This design was run with modified .lib files in place of the original ASAP7 PDK's. Gate delays, capacitances and power were changed (see the excerpt below), so these are not the results of the original ASAP7. The PDK's .lef, .gds and wire RC files are unchanged.

`src/rtl/blink_pkg.sv`:
```
// Shared definitions for the multi-channel LED blinker.
//   mode_e : per-channel operating mode (2-bit encoding matches cfg_mode).
//   ch_w() : width of a channel-select field for a given channel count
//            (never narrower than 1 bit, so a single-channel build still
//            has a usable cfg_ch port).
package blink_pkg;

    typedef enum logic [1:0] {
        MODE_OFF     = 2'd0,
        MODE_ON      = 2'd1,
        MODE_BLINK   = 2'd2,
        MODE_ONESHOT = 2'd3
    } mode_e;

    function automatic int ch_w(input int num_ch);
        return (num_ch > 1) ? $clog2(num_ch) : 1;
    endfunction

endpackage

```
`src/rtl/blink_channel.sv`:
```
// One LED channel: config registers, phase counter, registered output and
// ONESHOT completion strobe.
//
// Ports
//   clk, rst       : system clock, synchronous active-high reset
//   tick_i         : shared prescaler strobe, advances the phase
//   cfg_we_i       : config write for this channel (already decoded)
//   cfg_mode_i     : new mode
//   cfg_period_i   : new period in ticks (0 behaves as 1)
//   cfg_on_i       : new high time in ticks
//   cfg_offset_i   : new starting phase
//   led_o          : registered LED level
//   done_o         : 1-cycle strobe when a ONESHOT finishes
//
// mode         | meaning
// -------------+--------------------------------------------------------
// MODE_OFF     | led low, phase held at 0
// MODE_ON      | led high, phase held at 0
// MODE_BLINK   | led = phase < on, phase wraps at eff_period
// MODE_ONESHOT | led = phase < on, phase counts up; drops to OFF when done
module blink_channel
    import blink_pkg::*;
#(
    parameter int CNT_W = 16
) (
    input  logic             clk,
    input  logic             rst,
    input  logic             tick_i,
    input  logic             cfg_we_i,
    input  mode_e            cfg_mode_i,
    input  logic [CNT_W-1:0] cfg_period_i,
    input  logic [CNT_W-1:0] cfg_on_i,
    input  logic [CNT_W-1:0] cfg_offset_i,
    output logic             led_o,
    output logic             done_o
);

    // The offset is folded into the phase at load time, so only the fields
    // that stay live afterwards are kept.
    typedef struct packed {
        mode_e            mode;
        logic [CNT_W-1:0] period;
        logic [CNT_W-1:0] on;
    } ch_cfg_t;

    localparam logic [CNT_W:0] INC_ONE = (CNT_W+1)'(1);

    ch_cfg_t          cfg_q, cfg_d;
    logic [CNT_W-1:0] phase_q, phase_d;
    logic             led_q, led_d;
    logic             done_q, done_d;

    logic [CNT_W-1:0] eff_period;
    logic [CNT_W-1:0] new_eff_period;
    logic [CNT_W:0]   phase_inc;

    always_comb begin
        cfg_d          = cfg_q;
        phase_d        = phase_q;
        done_d         = 1'b0;
        led_d          = 1'b0;
        eff_period     = (cfg_q.period == '0) ? CNT_W'(1) : cfg_q.period;
        new_eff_period = (cfg_period_i == '0) ? CNT_W'(1) : cfg_period_i;
        // One bit wider than the phase so the +1 can never wrap.
        phase_inc      = {1'b0, phase_q} + INC_ONE;

        if (cfg_we_i) begin
            // A write replaces everything, cancels a running ONESHOT and
            // swallows a coincident tick.
            cfg_d.mode   = cfg_mode_i;
            cfg_d.period = cfg_period_i;
            cfg_d.on     = cfg_on_i;
            if ((cfg_mode_i == MODE_BLINK || cfg_mode_i == MODE_ONESHOT) &&
                (cfg_offset_i < new_eff_period)) begin
                phase_d = cfg_offset_i;
            end else begin
                phase_d = '0;
            end
        end else if (tick_i) begin
            case (cfg_q.mode)
                MODE_BLINK: begin
                    if (phase_inc >= {1'b0, eff_period}) begin
                        phase_d = '0;
                    end else begin
                        phase_d = phase_inc[CNT_W-1:0];
                    end
                end
                MODE_ONESHOT: begin
                    // >= also covers on=0 and a start offset at/after on.
                    if (phase_inc >= {1'b0, cfg_q.on}) begin
                        cfg_d.mode = MODE_OFF;
                        phase_d    = '0;
                        done_d     = 1'b1;
                    end else begin
                        phase_d = phase_inc[CNT_W-1:0];
                    end
                end
                default: phase_d = '0;
            endcase
        end

        // Output is computed from the next state so it appears the cycle
        // right after the state changes.
        case (cfg_d.mode)
            MODE_OFF: led_d = 1'b0;
            MODE_ON:  led_d = 1'b1;
            default:  led_d = (phase_d < cfg_d.on);
        endcase
    end

    always_ff @(posedge clk) begin
        if (rst) begin
            cfg_q   <= '0;
            phase_q <= '0;
            led_q   <= 1'b0;
            done_q  <= 1'b0;
        end else begin
            cfg_q   <= cfg_d;
            phase_q <= phase_d;
            led_q   <= led_d;
            done_q  <= done_d;
        end
    end

    assign led_o  = led_q;
    assign done_o = done_q;

endmodule

```
`src/rtl/multi_blinker.sv`:
```
// NUM_CH independent LED channels driven from one shared prescaled tick,
// each configured at runtime through a valid/ready write port.
//
// Ports
//   clk, rst    : system clock, synchronous active-high reset
//   en          : global run enable; low freezes tick and all phases
//   cfg_valid   : config write request
//   cfg_ready   : config accept (low only while in reset)
//   cfg_ch      : target channel; values >= NUM_CH are dropped
//   cfg_mode    : 0=OFF 1=ON 2=BLINK 3=ONESHOT
//   cfg_period  : blink period in ticks
//   cfg_on      : high time in ticks
//   cfg_offset  : starting phase
//   led_out     : registered channel outputs
//   pulse_done  : per-channel ONESHOT completion strobe
//   tick        : prescaler strobe (debug)
module multi_blinker
    import blink_pkg::*;
#(
    parameter int NUM_CH   = 4,
    parameter int CNT_W    = 16,
    parameter int PRESCALE = 1
) (
    input  logic                     clk,
    input  logic                     rst,
    input  logic                     en,
    input  logic                     cfg_valid,
    output logic                     cfg_ready,
    input  logic [ch_w(NUM_CH)-1:0]  cfg_ch,
    input  logic [1:0]               cfg_mode,
    input  logic [CNT_W-1:0]         cfg_period,
    input  logic [CNT_W-1:0]         cfg_on,
    input  logic [CNT_W-1:0]         cfg_offset,
    output logic [NUM_CH-1:0]        led_out,
    output logic [NUM_CH-1:0]        pulse_done,
    output logic                     tick
);

    localparam int CH_W = ch_w(NUM_CH);
    localparam int PS_W = (PRESCALE > 1) ? $clog2(PRESCALE) : 1;

    logic [PS_W-1:0] ps_q, ps_d;
    logic            ps_wrap;
    logic            cfg_fire;

    assign ps_wrap   = (ps_q == PS_W'(PRESCALE - 1));
    assign tick      = en & ~rst & ps_wrap;
    assign cfg_ready = ~rst;
    assign cfg_fire  = cfg_valid & cfg_ready;

    always_comb begin
        ps_d = ps_q;
        if (en) begin
            ps_d = ps_wrap ? '0 : ps_q + PS_W'(1);
        end
    end

    always_ff @(posedge clk) begin
        if (rst) begin
            ps_q <= '0;
        end else begin
            ps_q <= ps_d;
        end
    end

    for (genvar i = 0; i < NUM_CH; i++) begin : g_ch
        logic we;

        // An out-of-range cfg_ch matches no channel, so the write is lost.
        assign we = cfg_fire & (cfg_ch == CH_W'(i));

        blink_channel #(
            .CNT_W (CNT_W)
        ) u_ch (
            .clk          (clk),
            .rst          (rst),
            .tick_i       (tick),
            .cfg_we_i     (we),
            .cfg_mode_i   (mode_e'(cfg_mode)),
            .cfg_period_i (cfg_period),
            .cfg_on_i     (cfg_on),
            .cfg_offset_i (cfg_offset),
            .led_o        (led_out[i]),
            .done_o       (pulse_done[i])
        );
    end

endmodule

```
`config.mk`:
```
export PLATFORM = asap7
export DESIGN_NAME = multi_blinker
export DESIGN_NICKNAME = d
export VERILOG_FILES = /design/src/rtl/blink_pkg.sv /design/src/rtl/blink_channel.sv /design/src/rtl/multi_blinker.sv
export SDC_FILE = /design/constraint.sdc
export NUM_CORES = 1
export LEC_CHECK = 0
export BUFFER_PORTS_ARGS = -buffer_cell BUFx2_ASAP7_75t_R
export CAP_MARGIN = 20
export CORE_UTILIZATION = 46
export CORNER = WC
export CTS_CLUSTER_DIAMETER = 10
export DETAILED_ROUTE_END_ITERATION = 8
export GPL_ROUTABILITY_DRIVEN = 0
export PLACE_DENSITY = 0.67
export SYNTH_ARGS = -nofsm -noshare
export SYNTH_HDL_FRONTEND = slang
export SYNTH_SLANG_ARGS = --single-unit
export WC_NLDM_LIB_FILES = /design/modified/asap7sc7p5t_AO_RVT_SS_nldm_211120.lib /design/modified/asap7sc7p5t_INVBUF_RVT_SS_nldm_220122.lib /design/modified/asap7sc7p5t_OA_RVT_SS_nldm_211120.lib /design/modified/asap7sc7p5t_SIMPLE_RVT_SS_nldm_211120.lib /design/modified/asap7sc7p5t_SEQ_RVT_SS_nldm_220123.lib
```
`constraint.sdc`:
```
# times in ps, capacitances in fF
create_clock -name clk -period 995 [get_ports clk]
set_input_delay 199 -clock clk [delete_from_list [all_inputs] [get_ports clk]]
set_output_delay 199 -clock clk [all_outputs]
set_load 1 [all_outputs]
```
`asap7_excerpts/config.mk`:
```
# Excerpt of asap7/config.mk
# The design's config.mk overrides what is set with ?=.
export DONT_USE_CELLS          = *x1p*_ASAP7* *xp*_ASAP7*
export DONT_USE_CELLS          += SDF* ICG*
export IO_PLACER_H             ?= M4
export IO_PLACER_V             ?= M5
export MIN_ROUTING_LAYER       ?= M2
export MIN_CLK_ROUTING_LAYER   ?= M4
export MAX_ROUTING_LAYER       ?= M7
```
`asap7_excerpts/tech.lef`:
```
# Excerpt of asap7/lef/asap7_tech_1x_201209.lef
LAYER M2
  TYPE ROUTING ;
  DIRECTION HORIZONTAL ;
  WIDTH 0.018 ;
  PITCH 0.045 0.036 ;
END M2
LAYER M3
  TYPE ROUTING ;
  DIRECTION VERTICAL ;
  PITCH 0.036 ;
  WIDTH 0.018 ;
END M3
LAYER M4
  TYPE ROUTING ;
  DIRECTION HORIZONTAL ;
  PITCH 0.048 ;
  WIDTH 0.024 ;
END M4
LAYER M5
  TYPE ROUTING ;
  DIRECTION VERTICAL ;
  PITCH 0.048 ;
  WIDTH 0.024 ;
END M5
LAYER M6
  TYPE ROUTING ;
  DIRECTION HORIZONTAL ;
  PITCH 0.064 ;
  WIDTH 0.032 ;
END M6
LAYER M7
  TYPE ROUTING ;
  DIRECTION VERTICAL ;
  PITCH 0.064 ;
  WIDTH 0.032 ;
  TYPE ROUTING ;
  DIRECTION VERTICAL ;
END M7
# Excerpt of asap7/lef/asap7sc7p5t_28_R_1x_220121a.lef
SITE asap7sc7p5t
  CLASS CORE ;
  SIZE 0.054 BY 0.270 ;
END asap7sc7p5t
```
`asap7_excerpts/setRC.tcl`:
```
# Excerpt of asap7/setRC.tcl
# kohm/um and fF/um, for estimates until the routed wires are extracted.
set_layer_rc -layer M2 -resistance 4.62311E-02 -capacitance 1.84542E-01
set_layer_rc -layer M3 -resistance 3.63251E-02 -capacitance 1.53955E-01
set_layer_rc -layer M4 -resistance 2.03083E-02 -capacitance 1.89434E-01
set_layer_rc -layer M5 -resistance 1.93005E-02 -capacitance 1.71593E-01
set_layer_rc -layer M6 -resistance 1.18619E-02 -capacitance 1.76146E-01
set_layer_rc -layer M7 -resistance 1.25311E-02 -capacitance 1.47030E-01
set_wire_rc -signal -resistance 3.23151E-02 -capacitance 1.73323E-01
set_wire_rc -clock -resistance 5.13971E-02 -capacitance 1.44549E-01
```
`asap7_excerpts/modified/cells.lib`:
```
/* modified .lib: these are not the original PDK's values */
/* An excerpt, not the whole library; the values are the modified ones that the flow read. It holds,
   for a selection of cell families, the type with the most instances after synthesis of the first
   run. It also covers part of the worst setup path after synthesis of the first run. Some of that
   path's arcs have their delay table, with only the index points near the path's slews and loads.
   Where several tables fit an arc's edges, the slowest sets its delay; tables that set no delay on
   this path are left out. The other tables are samples, cut to their first index points. Units and
   nominal conditions, the same in each file, are given once. Other cells, attributes and tables are
   omitted. */
/* /design/modified/asap7sc7p5t_AO_RVT_SS_nldm_211120.lib (modified) */
library (asap7sc7p5t_AO_RVT_SS_nldm_211120) {
  delay_model : table_lookup;
  capacitive_load_unit (1,ff);
  leakage_power_unit : "1pW";
  time_unit : "1ps";
  voltage_unit : "1V";
  input_threshold_pct_fall : 50;
  input_threshold_pct_rise : 50;
  nom_voltage : 0.63;
  output_threshold_pct_fall : 50;
  output_threshold_pct_rise : 50;
  slew_lower_threshold_pct_fall : 10;
  slew_lower_threshold_pct_rise : 10;
  slew_upper_threshold_pct_fall : 90;
  slew_upper_threshold_pct_rise : 90;
  lu_table_template (delay_template_7x7_x1) {
    variable_1 : input_net_transition;
    variable_2 : total_output_net_capacitance;
  }
  cell (AO211x2_ASAP7_75t_R) {
    area : 0.23328;
    pin (Y) {
      direction : output;
      function : "(A1 * A2) + (B) + (C)";
      timing () {
        related_pin : "B";
        timing_sense : positive_unate;
        timing_type : combinational;
        when : "(A1 * !A2 * !C)";
        cell_fall (delay_template_7x7_x1) {
          index_1 ("20, 40");
          index_2 ("1.44, 2.88");
          values ( \
            "35.8402, 40.6553", \
            "39.8689, 44.6729" \
          );
        }
      }
    }
    pin (A1) {
      direction : input;
      capacitance : 1.06287;
    }
    pin (A2) {
      direction : input;
      capacitance : 1.00041;
    }
    pin (B) {
      direction : input;
      capacitance : 0.967683;
    }
    pin (C) {
      direction : input;
      capacitance : 1.01774;
    }
  }
  cell (AO21x1_ASAP7_75t_R) {
    area : 0.08748;
    leakage_power () {
      value : 1148.81;
    }
    pin (Y) {
      direction : output;
      function : "(A1 * A2) + (B)";
    }
    pin (A1) {
      direction : input;
      capacitance : 0.648278;
    }
    pin (A2) {
      direction : input;
      capacitance : 0.665598;
    }
    pin (B) {
      direction : input;
      capacitance : 0.666718;
    }
  }
}
/* /design/modified/asap7sc7p5t_INVBUF_RVT_SS_nldm_220122.lib (modified) */
library (asap7sc7p5t_INVBUF_RVT_SS_nldm_211120) {
  lu_table_template (delay_template_7x7_x1) {
    variable_1 : input_net_transition;
    variable_2 : total_output_net_capacitance;
  }
  cell (BUFx2_ASAP7_75t_R) {
    area : 0.0729;
    leakage_power () {
      value : 1433.28;
    }
    pin (Y) {
      direction : output;
      function : "A";
    }
    pin (A) {
      direction : input;
      capacitance : 0.57741;
    }
  }
  cell (BUFx3_ASAP7_75t_R) {
    area : 0.08748;
    pin (Y) {
      direction : output;
      function : "A";
      timing () {
        related_pin : "A";
        timing_sense : positive_unate;
        timing_type : combinational;
        cell_fall (delay_template_7x7_x1) {
          index_1 ("20, 40, 80");
          index_2 ("2.88, 5.76");
          values ( \
            "27.7853, 32.4782", \
            "33.5347, 38.2453", \
            "42.5961, 47.5129" \
          );
        }
      }
    }
    pin (A) {
      direction : input;
      capacitance : 0.669986;
    }
  }
  cell (INVx1_ASAP7_75t_R) {
    area : 0.04374;
    leakage_power () {
      value : 657.657;
    }
    pin (Y) {
      direction : output;
      function : "!A";
      timing () {
        related_pin : "A";
        timing_sense : negative_unate;
        timing_type : combinational;
        cell_rise (delay_template_7x7_x1) {
          index_1 ("5, 10");
          index_2 ("0.72, 1.44");
          values ( \
            "12.3207, 18.1329", \
            "14.5148, 20.3671" \
          );
        }
      }
    }
    pin (A) {
      direction : input;
      capacitance : 0.688732;
    }
  }
}
/* /design/modified/asap7sc7p5t_OA_RVT_SS_nldm_211120.lib (modified) */
library (asap7sc7p5t_OA_RVT_SS_nldm_211120) {
  lu_table_template (delay_template_7x7_x1) {
    variable_1 : input_net_transition;
    variable_2 : total_output_net_capacitance;
  }
  power_lut_template (power_template_7x7_x1) {
    variable_1 : input_transition_time;
    variable_2 : total_output_net_capacitance;
  }
  cell (OA211x2_ASAP7_75t_R) {
    area : 0.11664;
    leakage_power () {
      value : 2738.56;
    }
    pin (Y) {
      direction : output;
      function : "(A1 * B * C) + (A2 * B * C)";
      internal_power () {
        related_pin : "C";
        when : "(!A1 * A2 * B)";
        rise_power (power_template_7x7_x1) {
          index_1 ("5, 10");
          index_2 ("1.44, 2.88");
          values ( \
            "0.200444, 0.205696", \
            "0.199501, 0.204769" \
          );
        }
      }
    }
    pin (A1) {
      direction : input;
      capacitance : 0.502295;
    }
    pin (A2) {
      direction : input;
      capacitance : 0.534357;
    }
    pin (B) {
      direction : input;
      capacitance : 0.405086;
    }
    pin (C) {
      direction : input;
      capacitance : 0.416423;
    }
  }
  cell (OA31x2_ASAP7_75t_R) {
    area : 0.2187;
    pin (Y) {
      direction : output;
      function : "(A1 * B1) + (A2 * B1) + (A3 * B1)";
      timing () {
        related_pin : "A2";
        timing_sense : positive_unate;
        timing_type : combinational;
        cell_fall (delay_template_7x7_x1) {
          index_1 ("5, 10, 20");
          index_2 ("1.44, 2.88, 5.76, 11.52");
          values ( \
            "47.8112, 54.8826, 66.4374, 86.3842", \
            "49.3569, 56.4531, 68.0185, 87.9657", \
            "52.3357, 59.4335, 70.9728, 90.9374" \
          );
        }
      }
    }
    pin (A1) {
      direction : input;
      capacitance : 0.911477;
    }
    pin (A2) {
      direction : input;
      capacitance : 0.916204;
    }
    pin (A3) {
      direction : input;
      capacitance : 1.11454;
    }
    pin (B1) {
      direction : input;
      capacitance : 0.517435;
    }
  }
}
/* /design/modified/asap7sc7p5t_SIMPLE_RVT_SS_nldm_211120.lib (modified) */
library (asap7sc7p5t_SIMPLE_RVT_SS_nldm_211120) {
  lu_table_template (delay_template_7x7_x1) {
    variable_1 : input_net_transition;
    variable_2 : total_output_net_capacitance;
  }
  power_lut_template (power_template_7x7_x1) {
    variable_1 : input_transition_time;
    variable_2 : total_output_net_capacitance;
  }
  cell (AND2x2_ASAP7_75t_R) {
    area : 0.08748;
    leakage_power () {
      value : 1626.09;
    }
    pin (Y) {
      direction : output;
      function : "(A * B)";
      timing () {
        related_pin : "A";
        timing_sense : positive_unate;
        timing_type : combinational;
        cell_rise (delay_template_7x7_x1) {
          index_1 ("5, 10, 20");
          index_2 ("1.44, 2.88, 5.76");
          values ( \
            "19.8321, 23.8087, 30.8126", \
            "20.8315, 24.8061, 31.8149", \
            "22.6675, 26.6297, 33.6363" \
          );
        }
      }
    }
    pin (A) {
      direction : input;
      capacitance : 0.653344;
    }
    pin (B) {
      direction : input;
      capacitance : 0.715966;
    }
  }
  cell (MAJx2_ASAP7_75t_R) {
    area : 0.13122;
    leakage_power () {
      value : 1937.27;
    }
    pin (Y) {
      direction : output;
      function : "(A * B) + (A * C) + (B * C)";
      timing () {
        related_pin : "C";
        timing_sense : positive_unate;
        timing_type : combinational;
        when : "(!A * B)";
        cell_fall (delay_template_7x7_x1) {
          index_1 ("10, 20, 40, 80");
          index_2 ("1.44, 2.88");
          values ( \
            "37.4865, 42.2875", \
            "40.1097, 44.898", \
            "44.8027, 49.5825", \
            "52.543, 57.4837" \
          );
        }
      }
    }
    pin (A) {
      direction : input;
      capacitance : 0.83382;
    }
    pin (B) {
      direction : input;
      capacitance : 1.56934;
    }
    pin (C) {
      direction : input;
      capacitance : 1.32393;
    }
  }
  cell (NAND2x1_ASAP7_75t_R) {
    area : 0.08748;
    leakage_power () {
      value : 815.92;
    }
    pin (Y) {
      direction : output;
      function : "(!A) + (!B)";
      timing () {
        related_pin : "A";
        timing_sense : negative_unate;
        timing_type : combinational;
        cell_rise (delay_template_7x7_x1) {
          index_1 ("5, 10");
          index_2 ("0.72, 1.44");
          values ( \
            "17.6626, 23.2631", \
            "19.6026, 25.2513" \
          );
        }
      }
    }
    pin (A) {
      direction : input;
      capacitance : 0.943397;
    }
    pin (B) {
      direction : input;
      capacitance : 0.942933;
    }
  }
  cell (NOR2x1_ASAP7_75t_R) {
    area : 0.08748;
    leakage_power () {
      value : 1528.36;
    }
    pin (Y) {
      direction : output;
      function : "(!A * !B)";
      timing () {
        related_pin : "A";
        timing_sense : negative_unate;
        timing_type : combinational;
        cell_rise (delay_template_7x7_x1) {
          index_1 ("5, 10, 20");
          index_2 ("0.72, 1.44, 2.88");
          values ( \
            "10.7374, 14.318, 21.401", \
            "11.9941, 15.6013, 22.7134", \
            "14.1697, 17.8038, 24.9592" \
          );
        }
      }
      internal_power () {
        related_pin : "B";
        rise_power (power_template_7x7_x1) {
          index_1 ("5, 10");
          index_2 ("0.72, 1.44, 2.88");
          values ( \
            "0.17011, 0.172586, 0.173945", \
            "0.165549, 0.168519, 0.171003" \
          );
        }
      }
    }
    pin (A) {
      direction : input;
      capacitance : 1.10944;
    }
    pin (B) {
      direction : input;
      capacitance : 1.12767;
    }
  }
  cell (OR3x1_ASAP7_75t_R) {
    area : 0.08748;
    leakage_power () {
      value : 877.27;
    }
    pin (Y) {
      direction : output;
      function : "(A) + (B) + (C)";
    }
    pin (A) {
      direction : input;
      capacitance : 0.549179;
    }
    pin (B) {
      direction : input;
      capacitance : 0.510903;
    }
    pin (C) {
      direction : input;
      capacitance : 0.511424;
    }
  }
  cell (OR4x1_ASAP7_75t_R) {
    area : 0.10206;
    pin (Y) {
      direction : output;
      function : "(A) + (B) + (C) + (D)";
      timing () {
        related_pin : "D";
        timing_sense : positive_unate;
        timing_type : combinational;
        cell_fall (delay_template_7x7_x1) {
          index_1 ("10, 20, 40, 80");
          index_2 ("0.72, 1.44, 2.88");
          values ( \
            "64.8593, 71.9262, 83.2362", \
            "66.8696, 73.9456, 85.2522", \
            "70.4388, 77.5232, 88.8208", \
            "76.5788, 83.7534, 95.0923" \
          );
        }
      }
    }
    pin (A) {
      direction : input;
      capacitance : 0.553988;
    }
    pin (B) {
      direction : input;
      capacitance : 0.50988;
    }
    pin (C) {
      direction : input;
      capacitance : 0.505853;
    }
    pin (D) {
      direction : input;
      capacitance : 0.524946;
    }
  }
  cell (XNOR2x2_ASAP7_75t_R) {
    area : 0.16038;
    leakage_power () {
      value : 4690.34;
    }
    pin (Y) {
      direction : output;
      function : "(A * B) + (!A * !B)";
      timing () {
        related_pin : "A";
        timing_sense : positive_unate;
        timing_type : combinational;
        when : "B";
        cell_rise (delay_template_7x7_x1) {
          index_1 ("5, 10, 20");
          index_2 ("1.44, 2.88, 5.76");
          values ( \
            "29.0033, 34.3559, 43.6042", \
            "30.207, 35.5614, 44.8106", \
            "32.5793, 37.9239, 47.176" \
          );
        }
      }
    }
    pin (A) {
      direction : input;
      capacitance : 1.07361;
    }
    pin (B) {
      direction : input;
      capacitance : 1.02196;
    }
  }
}
/* /design/modified/asap7sc7p5t_SEQ_RVT_SS_nldm_220123.lib (modified) */
library (asap7sc7p5t_SEQ_RVT_SS_nldm_220123) {
  lu_table_template (delay_template_7x7) {
    variable_1 : input_net_transition;
    variable_2 : total_output_net_capacitance;
  }
  power_lut_template (passive_power_template_7x1) {
    variable_1 : input_transition_time;
  }
  cell (DFFHQNx1_ASAP7_75t_R) {
    area : 0.2916;
    leakage_power () {
      value : 4722.36;
    }
    pin (QN) {
      direction : output;
      function : "IQN";
      timing () {
        related_pin : "CLK";
        timing_sense : non_unate;
        timing_type : rising_edge;
        cell_fall (delay_template_7x7) {
          index_1 ("5, 10");
          index_2 ("2.88, 5.76");
          values ( \
            "96.6525, 117.025", \
            "98.6017, 118.98" \
          );
        }
      }
    }
    pin (CLK) {
      direction : input;
      capacitance : 0.527033;
      internal_power () {
        when : "(!D * !QN)";
        fall_power (passive_power_template_7x1) {
          index_1 ("5, 10, 20");
          values ( \
            "0.609258, 0.606419, 0.600888" \
          );
        }
      }
    }
    pin (D) {
      direction : input;
      capacitance : 0.619177;
    }
    ff (IQN,IQNN) {
      clocked_on : "CLK";
      next_state : "!D";
    }
  }
}
```
The following results are with the modified .lib, not the original.
# Word level (Yosys, flattened, before mapping)
# Cells that the tools add are included.
[op_classes]
mux = 55
reduce_logical = 16
n_eq_ne = 17
bitwise = 14
n_lt_le_gt_ge = 13
addsub = 5
[ops]
columns = ["operator", "count"]
rows = [
  ["2-to-1 mux 16 bit", 26],
  ["greater-or-equal comparator 17 x 16 -> 1 bit", 8],
  ["case mux 16 bit (2 select lines)", 4],
  ["logical NOT 16 bit", 5],
  ["less-than comparator 16 bit", 5],
  ["adder 16 x 1 -> 17 bit (second input constant)", 4],
  ["2-to-1 mux 2 bit", 16],
  ["== test 2 bit (second input constant)", 12],
  ["OR reduction 4 bit", 4],
  ["== test 2 x 1 -> 1 bit (second input constant)", 5],
  ["logical NOT 2 bit", 5],
  ["case mux 1 bit (2 select lines)", 4],
  ["AND 1 bit", 7],
  ["inverter 1 bit", 7],
  ["2-to-1 mux 1 bit", 5],
  ["adder 1 bit (second input constant)", 1],
  ["logical AND 1 bit", 1],
  ["logical OR 1 bit", 1],
]
[totals]
out_inout_bits = 10
input_bits = 56
ff_bits = 209
wordCells = 145

# Logic depth before layout (Yosys ltp)
# Gate-level depths: netlist of the first run.
[logic_depth]
ltp_word = 9
depth_mapped = 20
ltp_nobuf = 15

# Modules after synthesis
# A second synthesis of the first run with hierarchy kept.
[hier_totals]
cells_unflattened = 2284
area_unflattened_um2 = 268.841
[by_module_without_submodules]
columns = ["module", "n_inst", "area_per_inst_um2", "cells_each", "seq_area_each_um2"]
rows = [
  ["blink_channel", 4, 67.024, 569, 15.163],
  ["multi_blinker", 1, 0.744, 8, 0.000],
]

# Worst setup path before layout of the first run
# OpenSTA, ideal clock, no wires.
[synth_path]
kind = "flip-flop to flip-flop"
startpoint = "reg g_ch[1].u_ch.phase_q[2]"
endpoint = "reg g_ch[1].u_ch.led_q"
arrival_ps = 1104.8
setup_ps = 11.6
path_buffers = 1
period_less_slack_ps = 1116.4
slack_ps = -121.4
required_time_ps = 983.4
stages_incl_launch_ff = 17
path_cell_list = "DFFHQNx1 > OR4x1 > BUFx3 > OA31x2 > OA33x2 > OA211x2 > OA211x2 > AO211x2 > AO211x2 > OA31x2 > OR4x1 > OA211x2 > OA21x2 > MAJx2 > MAJx2 > OR4x1 > OA221x2"
[synth_between]
elab_chain_len = 8
word_cells_on_any_way = 16
cone_classes = "add/sub: 1; order compare: 3; eq/ne: 1; mux: 10; reduce/logical: 1"
[synth_lines]
columns = ["item", "line_no", "rtl"]
rows = [
  ["from (decl)", "blink_channel.sv:49", "logic [CNT_W-1:0] phase_q, phase_d;"],
  ["from (signal assigned)", "blink_channel.sv:119", "phase_q <= phase_d;"],
  ["adder 16 x 1 -> 17 bit", "blink_channel.sv:65", "phase_inc = {1'b0, phase_q} + INC_ONE;"],
  ["greater-or-equal comparator 17 x 16 -> 1 bit, on equally long branches", "blink_channel.sv:90, blink_channel.sv:82", ""],
  ["2-to-1 mux 16 bit (tied with other cells)", "blink_channel.sv:90", "if (phase_inc >= {1'b0, cfg_q.on}) begin"],
  ["case mux 16 bit (2 select lines) or 2-to-1 mux 2 bit (tied branches)", "blink_channel.sv:80", "case (cfg_q.mode)"],
  ["2-to-1 mux 16 bit or 2-to-1 mux 2 bit (tied branches)", "blink_channel.sv:79", "end else if (tick_i) begin"],
  ["2-to-1 mux 16 bit or 2-to-1 mux 2 bit (tied branches)", "blink_channel.sv:67", "if (cfg_we_i) begin"],
  ["less-than comparator 16 bit (tied with other cells)", "blink_channel.sv:107", "default: led_d = (phase_d < cfg_d.on);"],
  ["case mux 1 bit (2 select lines) (*)", "blink_channel.sv:104", "case (cfg_d.mode)"],
  ["to (signal assigned)", "blink_channel.sv:120", "led_q <= led_d;"],
  ["to (decl)", "blink_channel.sv:50", "logic led_q, led_d;"],
]
# Mark *: on every way between the ends. The rest lies on a longest branch, timed or not.
# A chain may end at the register's enable or synchronous reset.

# Worst setup path after layout of the first run
[layout_path]
startpoint = "reg g_ch[1].u_ch.phase_q[3]"
endpoint = "reg g_ch[1].u_ch.led_q"
# Same word-level chain as after synthesis.

# The excerpt's cells in the synthesized netlist of the first run
[synth_cell_usage]
columns = ["cell_type", "count", "area_um2"]
rows = [
  ["DFFHQNx1", 208, 60.653],
  ["NOR2x1", 182, 15.921],
  ["INVx1", 182, 7.961],
  ["AO21x1", 170, 14.872],
  ["OA211x2", 141, 16.446],
  ["BUFx2", 138, 10.060],
  ["AND2x2", 131, 11.460],
  ["NAND2x1", 121, 10.585],
  ["OR3x1", 117, 10.235],
  ["XNOR2x2", 76, 12.189],
  ["OR4x1", 59, 6.022],
  ["MAJx2", 49, 6.430],
  ["OA31x2", 13, 2.843],
  ["AO211x2", 9, 2.100],
  ["BUFx3", 6, 0.525],
  ["other types (34)", 587, 71.500],
  ["total", 2189, 259.801],
]

# Cell delays on the worst setup path before layout of the first run
# OpenSTA, ideal clock, no wires.
[synth_path_start]
kind = "flip-flop to flip-flop"
launch_clk_at_ps = 0.0
[synth_arcs]
columns = ["cell_type", "arc", "edges", "in_slew_ps", "load_fF", "arc_delay_ps"]
rows = [
  ["DFFHQNx1", "CLK -> QN", "rise -> fall", 0.0, 4.47, 105.9],
  ["OR4x1", "C -> Y", "fall -> fall", 74.5, 0.67, 75.3],
  ["BUFx3", "A -> Y", "fall -> fall", 25.6, 4.91, 32.7],
  ["OA31x2", "A2 -> Y", "fall -> fall", 19.8, 4.92, 67.6],
  ["OA33x2", "A3 -> Y", "fall -> fall", 49.3, 1.82, 96.8],
  ["OA211x2", "B -> Y", "fall -> fall", 38.0, 0.40, 77.8],
  ["OA211x2", "B -> Y", "fall -> fall", 25.1, 0.97, 75.1],
  ["AO211x2", "B -> Y", "fall -> fall", 29.0, 1.70, 38.5],
  ["AO211x2", "A1 -> Y", "fall -> fall", 16.5, 1.00, 33.8],
  ["OA31x2", "B1 -> Y", "fall -> fall", 13.9, 6.83, 81.7],
  ["OR4x1", "D -> Y", "fall -> fall", 60.5, 0.40, 70.4],
  ["OA211x2", "B -> Y", "fall -> fall", 21.8, 1.09, 74.2],
  ["OA21x2", "A2 -> Y", "fall -> fall", 29.7, 1.32, 56.1],
  ["MAJx2", "C -> Y", "fall -> fall", 22.8, 1.32, 40.4],
  ["MAJx2", "C -> Y", "fall -> fall", 16.4, 0.52, 36.1],
  ["OR4x1", "D -> Y", "fall -> fall", 13.2, 0.94, 67.7],
  ["OA221x2", "A2 -> Y", "fall -> fall", 27.8, 0.61, 74.7],
]
[synth_path_end]
arrival_ps = 1104.8
required_time_ps = 983.4
slack_ps = -121.4

The following results are with the modified .lib, not the original.
==> out/summary.md, run 1 <==
Logic synthesis
* **leading cell types by total area after synthesis** DFFHQNx1 (23%), OA211x2 (6.3%), NOR2x1 (6.1%)
* **most used flip-flop cell after synthesis** DFFHQNx1
* **Yosys top cell area share** 23.3%
* **ys async rst share** 0%
* **Synth Net Count** 2245
* **largest area contributor in the synthesized netlist** DFFHQNx1
* **fraction of the yosys area taken by sequential cells** 23.3%
* **instance count of the mapped netlist** 2189
* **Cell Area, Synth** 260 um^2
* **post-synthesis average cell area** 0.119 um^2
* **Yosys cell types** 49
* **number of storage elements in the synthesis netlist** 208
* **warning count from the yosys run** 1

Global route
* **M2 routing resource usage after global routing** 30.7%
* **total routing usage reported by global routing** 13.7%
* **maximum number of pins on one net before global-route repair** 133
* **first-pass GRT wire length** 11400 um
* **layer carrying the most global-route usage** M2
* **GRT M3 Usage** 28.9%
* **gr ovfl total** 0
* **grt M4 use** 3.56%
* **vias in the first global route** 20400

Clocking
* **Num Clock Sinks** 208
* **insertion delay to the later sink of the worst-skew pair** 105 ps
* **htree depth** 1
* **number of buffers created by CTS** 17
* **CTS tree** built
* **Root Buffer Master** BUFx8
* **CTS clk-pin slew, worst paths** 21 ps
* **count of hold buffers inserted by post-cts repair** 0
* **maximum count of clock buffers along a single path** 3

Timing
* **Final Hold Fails** 0
* **final worst hold slack** 110 ps
* **top achievable clock speed** 0.915 GHz
* **Worst-Margin Slew** 255 ps
* **setup repair after global routing missed its margin** yes
* **number of setup violations in the final report** 4
* **clock skew after layout** 10.0 ps
* **clock period minus worst slack** 1093 ps
* **worst-case setup margin in the final layout** -98.3 ps
* **fin. max-slew vios** 0
* **remaining max-slew budget at the tightest pin** 20.3%
* **Period Utilization, post-route** 110%

Pwr
* **switch share** 27.0%
* **worst vdd ir** 1270 uV
* **leakage power summed over all cells** 4320 nW
* **internal power** 0.000456 W
* **Clock Power Share** 32.0%
* **Sw Pwr** 0.000170 W
* **power per cell area** 2130 nW/um^2
* **Reg power frac** 44.8%
* **power share of the combinational group** 23.2%

Worst setup path
* **biggest cell delay along the critical path** 109 ps
* **slowest stage cell, crit path** OR5x1
* **kind of critical path** register to register
* **sequence of cells on the critical path** OR5x1, AND2x2, OA33x2, OA211x2, OA211x2, OA21x2, OA211x2, OA31x2, OR4x1, OA211x2, OA21x2, MAJx2, MAJx2, OR4x1, OA221x2
* **critical register-to-register path startpoint** g_ch[1].u_ch.phase_q[3]$_SDFF_PP0_
* **Worst Setup Start Kind** register
* **reg-to-reg endpoint** g_ch[1].u_ch.led_o$_SDFF_PP0_
* **maximum fanout count along the critical path** 6
* **Required @ worst endpoint** 1087 ps
* **Register-to-Register Path Depth** 15
* **crit-path most repeated cell** OA211x2
* **slack of the worst reg-to-reg path** -98 ps
* **Worst setup EP type** register
* **data arrival time at the worst-slack endpoint** 1186 ps

Drt
* **M4 Wirelength** 1060 um
* **drt first-iter violations** 544
* **average wire length per cell after detail routing** 2.89 um
* **M2 routed wirelength after detailed routing** 2650 um
* **count of vias placed by the detailed router** 23000
* **post-route antenna net violation count** 0
* **Initial DRT Pass Iterations** 4
* **DRT Wirelength** 7820 um
* **wire length on M3** 3880 um
* **post-route DRC violation count** 0
* **routed vias/inst** 8.50

Floorplanning
* **Horiz. Die Dim** 25.8 um
* **Initial Utilization** 46.7%
* **area of the die** 664 um^2
* **I/O pin count** 66
* **floorplan die height** 25.8 um
* **row count** 87
* **Placeable Area** 557 um^2

Worst hold path
* **hold path cells** 2
* **Hold Crit Endpoint** g_ch[2].u_ch.done_o$_SDFF_PP0_
* **startpoint of the worst hold path** g_ch[2].u_ch.cfg_q[32]$_SDFF_PP0_
* **path category of the worst min-delay check** register to register

Status
* **outcome** complete, but fails checks
* **violated checks** setup timing

Place
* **detailed placement HPWL** 5950 um
* **placement-stage cell area** 287 um^2
* **PortBufs** 65

Finish
* **share of post-route cells with drive strength above 1** 45.3%
* **diode insertion count for antenna repair** 0
* **# nets final** 2583
* **final design instance area without fill** 296 um^2
* **relative area change from synthesis to final layout** 13.9%

Run
* **reported max-cap violation count** 0

-- critical path: cells and delay by family (launching register included) --
| family | cells | cell delay, ps |
|---|---|---|
| adders and majority gates | 2 | 77 |
| and+or+nand+nor | 4 | 275 |
| DFF | 1 | 92 |
| AOI/OAI and AO/OA | 9 | 636 |
-- worst max-delay path by stage --
stage	from	end	slack, ps	depth (start not counted)
2_1_floorplan	g_ch[1].u_ch.phase_q[2]$_SDFF_PP0_	g_ch[1].u_ch.led_o$_SDFF_PP0_	-116	15
3_3_place_gp	g_ch[1].u_ch.phase_q[4]$_SDFF_PP0_	g_ch[1].u_ch.led_o$_SDFF_PP0_	-82	15
3_5_place_dp	g_ch[1].u_ch.phase_q[3]$_SDFF_PP0_	g_ch[1].u_ch.led_o$_SDFF_PP0_	-89	14
4_1_cts	g_ch[1].u_ch.phase_q[0]$_SDFF_PP0_	g_ch[1].u_ch.led_o$_SDFF_PP0_	-91	15
5_1_grt	g_ch[3].u_ch.phase_q[7]$_SDFF_PP0_	g_ch[3].u_ch.led_o$_SDFF_PP0_	-114	16
6_report	g_ch[1].u_ch.phase_q[3]$_SDFF_PP0_	g_ch[1].u_ch.led_o$_SDFF_PP0_	-98	15
-- per-layer routing --
layer | part of all wire, % | vias up
M4 | 14 | 146
M5 | 3.0 | 0
M3 | 50 | 1734
M7 | 0 | -
M6 | 0 | 0
M2 | 34 | 12700
M1 | - | 8486
-- synthesized netlist by cell type, types with 3 or more instances --
cell type / n
DFFHQNx1: 208
INVx1: 182
NOR2x1: 182
AO21x1: 170
OA211x2: 141
BUFx2: 138
AND2x2: 131
NAND2x1: 121
OR3x1: 117
OA21x2: 88
AND3x1: 79
XNOR2x2: 76
OR4x1: 59
MAJx2: 49
OAI21x1: 46
AOI21x1: 40
OR2x2: 40
XOR2x2: 39
AND4x1: 33
AO221x1: 31
NOR3x1: 21
AO22x1: 19
OA22x2: 16
AO32x1: 15
AOI211x1: 15
AND5x1: 13
OA31x2: 13
OR5x1: 12
OAI22x1: 11
AO211x2: 9
AOI221x1: 9
AOI22x1: 8
OR2x4: 8
BUFx3: 6
NAND3x1: 6
OA33x2: 6
BUFx4f: 5
BUFx6f: 4
AO222x2: 3
AO33x2: 3
BUFx5: 3
BUFx8: 3
OA221x2: 3
-- cells in the final DEF (no fill, tap or decap), types with 9 or more instances in the layout --
master / netlist / routed
BUFx2: 138 / 415
DFFHQNx1: 208 / 208
NOR2x1: 182 / 182
INVx1: 182 / 178
AO21x1: 170 / 168
OA211x2: 141 / 141
AND2x2: 131 / 130
NAND2x1: 121 / 121
OR3x1: 117 / 117
OA21x2: 88 / 88
AND3x1: 79 / 79
XNOR2x2: 76 / 76
OR4x1: 59 / 59
BUFx3: 6 / 50
MAJx2: 49 / 49
OAI21x1: 46 / 46
AOI21x1: 40 / 40
OR2x2: 40 / 40
XOR2x2: 39 / 39
AND4x1: 33 / 32
AO221x1: 31 / 31
NOR3x1: 21 / 20
AO22x1: 19 / 18
OA22x2: 16 / 16
AOI211x1: 15 / 15
AO32x1: 15 / 14
BUFx16f: 0 / 14
OA31x2: 13 / 13
AND5x1: 13 / 13
OR5x1: 12 / 12
OAI22x1: 11 / 11
BUFx6f: 4 / 10
AO211x2: 9 / 9
AOI221x1: 9 / 9
-- metrics by stage --
step	setup slack, ps	power [W]	util, %	TNS (ps)	instances
final	-98.3	0.000631	53.1	-219	2710
after CTS	-91.3	0.000629	52.9	-182	2699
after global routing	-114	0.000641	53.1	-274	2710
after global placement	-81.9	0.000433	51.6	-295	2661
after floorplan	-116	0.000400	-	-227	2189
after detailed placement	-89.4	0.000434	51.6	-319	2661
-- logic make-up (layout without fill, tap and decap cells) --
kind of cell | count (synthesis) | in the layout | synth area share, %
XOR/XNOR | 116 | 116 | 7.17
flip-flops | 208 | 208 | 23.3
adder cells (fa/ha/maj) | 49 | 49 | 2.47
AO/OA/AOI/OAI | 652 | 652 | 29.7
buffers and inverters | 341 | 688 | 7.92
AND/OR/NAND/NOR | 823 | 823 | 29.4
-- sequential cells by signal, summed over array words and instances, names as in the netlist --
| register | cells |
|---|---|
| g_ch.u_ch.phase_q | 64 |
| g_ch.u_ch.cfg_q | 136 |
| g_ch.u_ch.done_o | 4 |
| g_ch.u_ch.led_o | 4 |
-- final cells by class --
cell class,count,area (um^2)
Inverter,182,8.06
Clock buffer,20,5.37
Clock inverter,8,1.30
Sequential cell,208,60.7
Fill cell,2850,261
Tap cell,174,5.07
Multi-Input combinational cell,1640,179
Timing Repair Buffer,478,36.5
-- what timing repair did --
item                       4_1_cts  5_1_grt
gates resized for setup          5        6
pin swaps                       15       27
setup endpoints to repair        4        4
setup buffers                   10       11
-- power groups by stage --
stage	sequential, W	clock [W]	combinational (W)
6_report	0.000283	0.000202	0.000146
4_1_cts	0.000283	0.000201	0.000145
5_1_grt	0.000283	0.000208	0.000151
3_5_place_dp	0.000290	0	0.000144
2_1_floorplan	0.000289	0	0.000111
3_3_place_gp	0.000290	0	0.000143
(Power assumes the default switching activity.)
==> run 2, diff against run 1 <==
==> constraint.sdc (replaced) <==
# times in ps, capacitances in fF
create_clock -name clk -period 995 [get_ports clk]
set_input_delay 149.25 -clock clk [delete_from_list [all_inputs] [get_ports clk]]
set_output_delay 149.25 -clock clk [all_outputs]
set_load 1 [all_outputs]
The following results are with the modified .lib, not the original.
==> run 2 against run 1 <==
  * The run still ends with setup timing unresolved
  * Non-clock buffer count rose by 3
  * Power down 4.2%
  * Via count up 0.29%
  * Critical path depth grew 1
  * Clock-buffer cell count decreased by 3
  * Wire length is 0.23% lower
  * Clock power is 13% lower
  * Worst hold slack lost 21 ps
  * Sequential cell count did not move
  * Cell count is essentially flat
  * Sequential power is essentially flat
  * Combinational power hardly changed
  * Critical path type unchanged
==> out/summary.md, run 2 (synthesized netlist as in run 1, its figures left out) <==
Global route
* **total routing usage reported by global routing** 13.5%, was 13.7%
* **gr ovfl total** 0, unchanged
* **vias in the first global route** 20100, was 20400
* **first-pass GRT wire length** 11300 um, was 11400 um
* **maximum number of pins on one net before global-route repair** 61, was 133

Finish
* **final design utilization** 52.9%, was 53.1%
* **diode insertion count for antenna repair** 0, unchanged
* **commonest non-fill, non-tap cell in the layout** BUFx2, unchanged
* **relative area change from synthesis to final layout** 13.4%, was 13.9%
* **Fillers** 2981, was 2850
* **register containing the most flip-flops in the final layout** g_ch.u_ch.cfg_q, unchanged
* **flip-flop count of the largest register, all copies and words added** 136, unchanged
* **top flop regs** g_ch.u_ch.cfg_q x136, g_ch.u_ch.phase_q x64, unchanged
* **share of post-route cells with drive strength above 1** 45.2%, was 45.3%
* **post-route insts no fill** 2709, was 2710
* **# nets final** 2584, was 2583
* **commonest cells after routing, fill and taps aside** BUFx2 (427), DFFHQNx1 (208), NOR2x1 (181), was BUFx2 (415), DFFHQNx1 (208), NOR2x1 (182)

Drt
* **post-route DRC violation count** 0, unchanged
* **routed vias/inst** 8.52, was 8.50
* **average wire length per cell after detail routing** 2.88 um, was 2.89 um
* **DRT Wirelength** 7810 um, was 7820 um
* **count of vias placed by the detailed router** 23100, was 23000
* **post-route antenna net violation count** 0, unchanged
* **drt first-iter violations** 422, was 544
* **Initial DRT Pass Iterations** 4, unchanged

Timing
* **clock skew after layout** 10.5 ps, was 10.0 ps
* **fin. max-slew vios** 0, unchanged
* **setup repair after global routing missed its margin** yes, unchanged
* **Period Utilization, post-route** 110%, about the same
* **Worst-Margin Slew** 217 ps, was 255 ps
* **worst-case setup margin in the final layout** -95.6 ps, was -98.3 ps
* **number of setup violations in the final report** 3, was 4
* **Final Hold Fails** 0, unchanged
* **clock period minus worst slack** 1091 ps, was 1093 ps
* **remaining max-slew budget at the tightest pin** 32.1%, was 20.3%
* **top achievable clock speed** 0.917 GHz, was 0.915 GHz

Clocking
* **Root Buffer Master** BUFx8, unchanged
* **Num Clock Sinks** 208, unchanged
* **number of buffers created by CTS** 15, was 17
* **htree depth** 1, unchanged
* **CTS clk-pin slew, worst paths** 21 ps, about the same
* **insertion delay to the later sink of the worst-skew pair** 105 ps, about the same
* **maximum count of clock buffers along a single path** 3, unchanged
* **CTS tree** built, unchanged
* **count of hold buffers inserted by post-cts repair** 0, unchanged

Floorplanning
* **floorplan die height** 25.8 um, unchanged
* **I/O pin count** 66, unchanged
* **Horiz. Die Dim** 25.8 um, unchanged
* **Initial Utilization** 46.7%, unchanged
* **row count** 87, unchanged
* **area of the die** 664 um^2, unchanged
* **Placeable Area** 557 um^2, unchanged

Pwr
* **Clock Power Share** 29.1%, was 32.0%
* **worst vdd ir** 1060 uV, was 1270 uV
* **internal power** 0.000438 W, was 0.000456 W
* **power per cell area** 2050 nW/um^2, was 2130 nW/um^2
* **Reg power frac** 46.8%, was 44.8%
* **leakage power summed over all cells** 4300 nW, was 4320 nW
* **Sw Pwr** 0.000162 W, was 0.000170 W
* **switch share** 26.8%, was 27.0%
* **power share of the combinational group** 24.1%, was 23.2%

Worst setup path
* **kind of critical path** register to register, unchanged
* **critical path's top delay family** simple AND/OR/NAND/NOR gates, was compound AO/OA/AOI/OAI gates
* **timing startpoint of the critical path** g_ch[3].u_ch.phase_q[3]$_SDFF_PP0_, was g_ch[1].u_ch.phase_q[3]$_SDFF_PP0_
* **Worst setup EP type** register, unchanged
* **slowest stage cell, crit path** DFFHQNx1, was OR5x1
* **Worst Setup Start Kind** register, unchanged
* **data arrival time at the worst-slack endpoint** 1186 ps, about the same
* **number of buffer and inverter instances along the worst setup path** 1, was 0
* **sequence of cells on the critical path** OR4x1, BUFx6f, OR4x1, OA211x2, OA222x2, OR5x1, OR4x1, OA211x2, OA21x2, AO32x1, OR3x1, XNOR2x2, OR4x1, OR5x1, OR3x1, AO32x1, was OR5x1, AND2x2, OA33x2, OA211x2, OA211x2, OA21x2, OA211x2, OA31x2, OR4x1, OA211x2, OA21x2, MAJx2, MAJx2, OR4x1, OA221x2
* **critical register-to-register path startpoint** g_ch[3].u_ch.phase_q[3]$_SDFF_PP0_, was g_ch[1].u_ch.phase_q[3]$_SDFF_PP0_
* **biggest cell delay along the critical path** 85 ps, was 109 ps
* **crit-path most repeated cell** OR4x1, was OA211x2
* **Required @ worst endpoint** 1090 ps, was 1087 ps
* **maximum fanout count along the critical path** 4, was 6

Place
* **Cells after DPL** 2662, was 2661
* **detailed placement HPWL** 5930 um, was 5950 um
* **PortBufs** 65, unchanged

Run
* **reported max-cap violation count** 0, unchanged

Worst hold path
* **startpoint of the worst hold path** rst, was g_ch[2].u_ch.cfg_q[32]$_SDFF_PP0_
* **path category of the worst min-delay check** input port to register, was register to register

Status
* **violated checks** setup timing, unchanged
* **outcome** complete, but fails checks, unchanged

## run 2: cell count changes in the layout (fill, tap and decap cells not counted), sizes merged
cell     before  now
CKINVDC       2    1
## run 2: per-stage QoR
step | total power, W | cell area, um^2 | hold slack (ps) | TNS (ps) | worst slack [ps]
after floorplan | 0.000400 | 260 | 102 | -227 | -116
after detailed placement | 0.000433 | 287 | 109 | -292 | -97.7
after global routing | 0.000613 | 294 | 83.8 | -270 | -108
final | 0.000604 | 294 | 88.9 | -212 | -95.6
after global placement | 0.000432 | 287 | 106 | -279 | -93.4
after CTS | 0.000602 | 293 | 84.2 | -201 | -90.7
## run 2: final cells by class
cell class              instances  area [um^2]  share of cell area, %
clock buffers                  17         4.56                   1.55
clock inverters                 7        0.831                  0.282
inverters                     182         8.03                   2.73
multi-input cells            1640          179                   60.7
flip-flops and latches        208         60.7                   20.6
well taps                     174         5.07                   1.72
repair buffers                481         36.6                   12.4
## run 2: power by group through the flow
stage                     combinational, W  sequential [W]  clock [W]
after floorplan                   0.000111        0.000289          0
after global placement            0.000142        0.000290          0
after detailed placement          0.000143        0.000290          0
after CTS                         0.000144        0.000283   0.000175
after global routing              0.000149        0.000282   0.000181
final                             0.000146        0.000282   0.000176
## run 2: path summary, 6_finish.rpt
path                                             to  slack [ps]  cells past startpoint
hold reg to reg   g_ch[1].u_ch.cfg_q[10]$_SDFF_PP0_         111                      2
setup / recovery      g_ch[3].u_ch.led_o$_SDFF_PP0_         -96                     16
hold / removal    g_ch[1].u_ch.cfg_q[32]$_SDFF_PP0_          89                      2
setup reg to reg      g_ch[3].u_ch.led_o$_SDFF_PP0_         -96                     16
## run 2: repair_timing
action / 4_1_cts / 5_1_grt
setup buffers: 12 / 11
resized for setup: 5 / 9
pin swaps: 41 / 34
endpoints found under the setup margin: 4 / 4
## run 2: metal layers
| layer | wire [um] | vias to the layer above | part of all wire, % | global-route usage (%) |
|---|---|---|---|---|
| M6 | 0 | 0 | 0 | 0 |
| M2 | 2710 | 12800 | 35 | 30.7 |
| M5 | 186 | 0 | 2.4 | 2.33 |
| M7 | 0 | - | 0 | 0 |
| M1 | - | 8487 | - | - |
| M4 | 1020 | 126 | 13 | 3.33 |
| M3 | 3890 | 1686 | 50 | 28.9 |
==> run 3, diff against run 2 <==
Settings changed: ABC_AREA set to 1.
The following results are with the modified .lib, not the original.
==> run 3 against run 2 <==
  * The run now ends clean
  * Final area fell by 7.3%
  * Register-to-register slack gained 220 ps
  * Maximum frequency increased by 25%
  * Clock skew is 2.4 ps higher
  * Clock power up 11%
  * Synthesized area up 0.70%
  * Critical path type unchanged
==> out/summary.md, run 3 <==
Logic synthesis
* **leading cell types by total area after synthesis** DFFHQNx1 (23%), NOR2x1 (17%), AND2x2 (8.5%), was DFFHQNx1 (23%), OA211x2 (6.3%), NOR2x1 (6.1%)
* **top cells by instance count after synthesis** NOR2x1 (523), AND2x2 (253), INVx1 (250), was DFFHQNx1 (208), INVx1 (182), NOR2x1 (182)
* **post-synthesis average cell area** 0.111 um^2, was 0.119 um^2
* **largest area contributor in the synthesized netlist** DFFHQNx1, unchanged
* **fraction of the yosys area taken by sequential cells** 23.2%, was 23.3%
* **Yosys cell types** 44, was 49
* **Synth Net Count** 2404, was 2245
* **number of storage elements in the synthesis netlist** 208, unchanged
* **most used flip-flop cell after synthesis** DFFHQNx1, unchanged
* **Yosys top cell area share** 23.2%, was 23.3%
* **warning count from the yosys run** 1, unchanged
* **instance count of the mapped netlist** 2348, was 2189
* **Cell Area, Synth** 262 um^2, was 260 um^2
* **most frequently used cell type in the post-synthesis netlist** NOR2x1, was DFFHQNx1
* **ys async rst share** 0%, unchanged

Timing
* **Final Hold Fails** 0, unchanged
* **Worst-Margin Slew** 299 ps, was 217 ps
* **final total negative setup slack** 0 ps, was -212 ps
* **remaining max-slew budget at the tightest pin** 6.58%, was 32.1%
* **number of setup violations in the final report** 0, was 3
* **clock skew after layout** 12.9 ps, was 10.5 ps
* **Period Utilization, post-route** 87.8%, was 110%
* **fin. max-slew vios** 0, unchanged
* **top achievable clock speed** 1.14 GHz, was 0.917 GHz
* **clock period minus worst slack** 874 ps, was 1091 ps
* **setup repair after global routing missed its margin** no, was yes

Finish
* **diode insertion count for antenna repair** 0, unchanged
* **top flop regs** g_ch.u_ch.cfg_q x136, g_ch.u_ch.phase_q x64, unchanged
* **register containing the most flip-flops in the final layout** g_ch.u_ch.cfg_q, unchanged
* **commonest non-fill, non-tap cell in the layout** NOR2x1, was BUFx2
* **# nets final** 2413, was 2584
* **commonest cells after routing, fill and taps aside** NOR2x1 (523), AND2x2 (253), INVx1 (244), was BUFx2 (427), DFFHQNx1 (208), NOR2x1 (181)
* **flip-flop count of the largest register, all copies and words added** 136, unchanged
* **relative area change from synthesis to final layout** 4.37%, was 13.4%
* **share of post-route cells with drive strength above 1** 29.2%, was 45.2%

Pwr
* **leakage power summed over all cells** 3850 nW, was 4300 nW
* **power per cell area** 2390 nW/um^2, was 2050 nW/um^2
* **worst vdd ir** 1130 uV, was 1060 uV
* **overall power of the completed layout** 0.000651 W, was 0.000604 W

Floorplanning
* **area of the die** 668 um^2, was 664 um^2
* **floorplan die height** 25.8 um, about the same
* **Horiz. Die Dim** 25.8 um, about the same
* **Placeable Area** 566 um^2, was 557 um^2
* **Initial Utilization** 46.2%, was 46.7%
* **row count** 88, was 87
* **I/O pin count** 66, unchanged

Worst hold path
* **path category of the worst min-delay check** input port to register, unchanged

Drt
* **post-route antenna net violation count** 0, unchanged
* **post-route DRC violation count** 0, unchanged
* **routed vias/inst** 7.71, was 8.52
* **DRT Wirelength** 6740 um, was 7810 um
* **count of vias placed by the detailed router** 19600, was 23100
* **Initial DRT Pass Iterations** 5, was 4
* **average wire length per cell after detail routing** 2.65 um, was 2.88 um
* **drt first-iter violations** 253, was 422

Clocking
* **CTS tree** built, unchanged
* **htree depth** 1, unchanged
* **maximum count of clock buffers along a single path** 3, unchanged
* **Root Buffer Master** BUFx8, unchanged
* **Num Clock Sinks** 208, unchanged
* **insertion delay to the later sink of the worst-skew pair** 105 ps, about the same
* **post-cts gate resize count** 0, was 5
* **setup fix buffers added after clock tree synthesis** 0, was 12
* **count of hold buffers inserted by post-cts repair** 0, unchanged
* **CTS clk-pin slew, worst paths** 20 ps, was 21 ps
* **number of buffers created by CTS** 16, was 15

Worst setup path
* **maximum fanout count along the critical path** 13, was 4
* **Worst Setup Start Kind** register, unchanged
* **sequence of cells on the critical path** NOR2x2, AND2x4, AND3x1, AND3x2, NOR2x1, AND2x2, NOR3x1, AND2x2, AND2x2, AO21x1, NOR2x1, NOR2x2, INVx2, AOI21x1, NOR2x1, XOR2x2, NOR2x1, NAND2x1, NOR2x1, NOR2x1, NOR2x1, OAI21x1, was OR4x1, BUFx6f, OR4x1, OA211x2, OA222x2, OR5x1, OR4x1, OA211x2, OA21x2, AO32x1, OR3x1, XNOR2x2, OR4x1, OR5x1, OR3x1, AO32x1
* **biggest cell delay along the critical path** 133 ps, was 85 ps
* **critical path's top delay family** simple AND/OR/NAND/NOR gates, unchanged
* **crit-path most repeated cell** NOR2x1, was OR4x1
* **Worst setup EP type** register, unchanged
* **data arrival time at the worst-slack endpoint** 945 ps, was 1186 ps
* **number of buffer and inverter instances along the worst setup path** 1, unchanged
* **Required @ worst endpoint** 1066 ps, was 1090 ps
* **kind of critical path** register to register, unchanged
* **slowest stage cell, crit path** DFFHQNx1, unchanged

Global route
* **vias in the first global route** 17400, was 20100
* **gr ovfl total** 0, unchanged
* **maximum number of pins on one net before global-route repair** 101, was 61
* **total routing usage reported by global routing** 11.9%, was 13.5%
* **first-pass GRT wire length** 9890 um, was 11300 um

Run
* **reported max-cap violation count** 0, unchanged

Status
* **outcome** completed, was complete, but fails checks

Place
* **PortBufs** 65, unchanged
* **detailed placement HPWL** 5080 um, was 5930 um

run 3: cells by family after synthesis:
kind of cell,synth area share [%]
AO/OA/AOI/OAI,20.2
XOR/XNOR,7.81
adder cells (fa/ha/maj),2.56
buffers and inverters,7.24
flip-flops,23.2
AND/OR/NAND/NOR,39.0
run 3: cell type report:
class / count / area [um^2]
clock buffers: 20 / 5.32
clock inverters: 6 / 1.46
fillers: 2977 / 293
inverters: 254 / 11.6
multi-input cells: 1789 / 182
flip-flops and latches: 208 / 60.7
well taps: 176 / 5.13
repair buffers: 88 / 6.85
run 3: metrics by stage:
stage / std cells / worst slack (ps) / cell area, um^2 / util (%) / hold slack, ps
after floorplan: 2348 / 242 / 262 / - / 97.2
after global placement: 2515 / 146 / 266 / 47.1 / 103
after detailed placement: 2515 / 137 / 266 / 47.1 / 104
after CTS: 2541 / 128 / 273 / 48.3 / 87.6
after global routing: 2541 / 96.6 / 273 / 48.3 / 86.8
final: 2541 / 121 / 273 / 48.3 / 92.0
run 3: layer usage:
metal  vias up  routed length [um]  share of wire, %  global-route usage, %
M1        7555                   -                 -                      -
M2       10700                2610                39                   28.4
M3        1149                3280                49                   24.6
M4         129                 684                10                   2.36
M5           6                 157               2.3                   2.05
M6           6                   0                 0                      0
M7           -                  16              0.24                  0.167
run 3: path summary, 6_finish.rpt:
| path | from | slack [ps] | cells past startpoint | to |
|---|---|---|---|---|
| worst min-delay path | cfg_period[2] | 92 | 2 | g_ch[1].u_ch.cfg_q[18]$_SDFFE_PP0P_ |
| worst max register to register | g_ch[2].u_ch.phase_q[0]$_SDFF_PP0_ | 121 | 22 | g_ch[2].u_ch.led_o$_SDFF_PP0_ |
| worst min register to register | g_ch[3].u_ch.cfg_q[21]$_SDFFE_PP0P_ | 103 | 1 | g_ch[3].u_ch.cfg_q[21]$_SDFFE_PP0P_ |
| worst max-delay path | g_ch[2].u_ch.phase_q[0]$_SDFF_PP0_ | 121 | 22 | g_ch[2].u_ch.led_o$_SDFF_PP0_ |
run 3: power by group:
group	internal, W	switching, W
combinational	0.0000732	0.0000946
sequential	0.000277	0.00000798
clock	0.000105	0.0000899
total	0.000455	0.000193
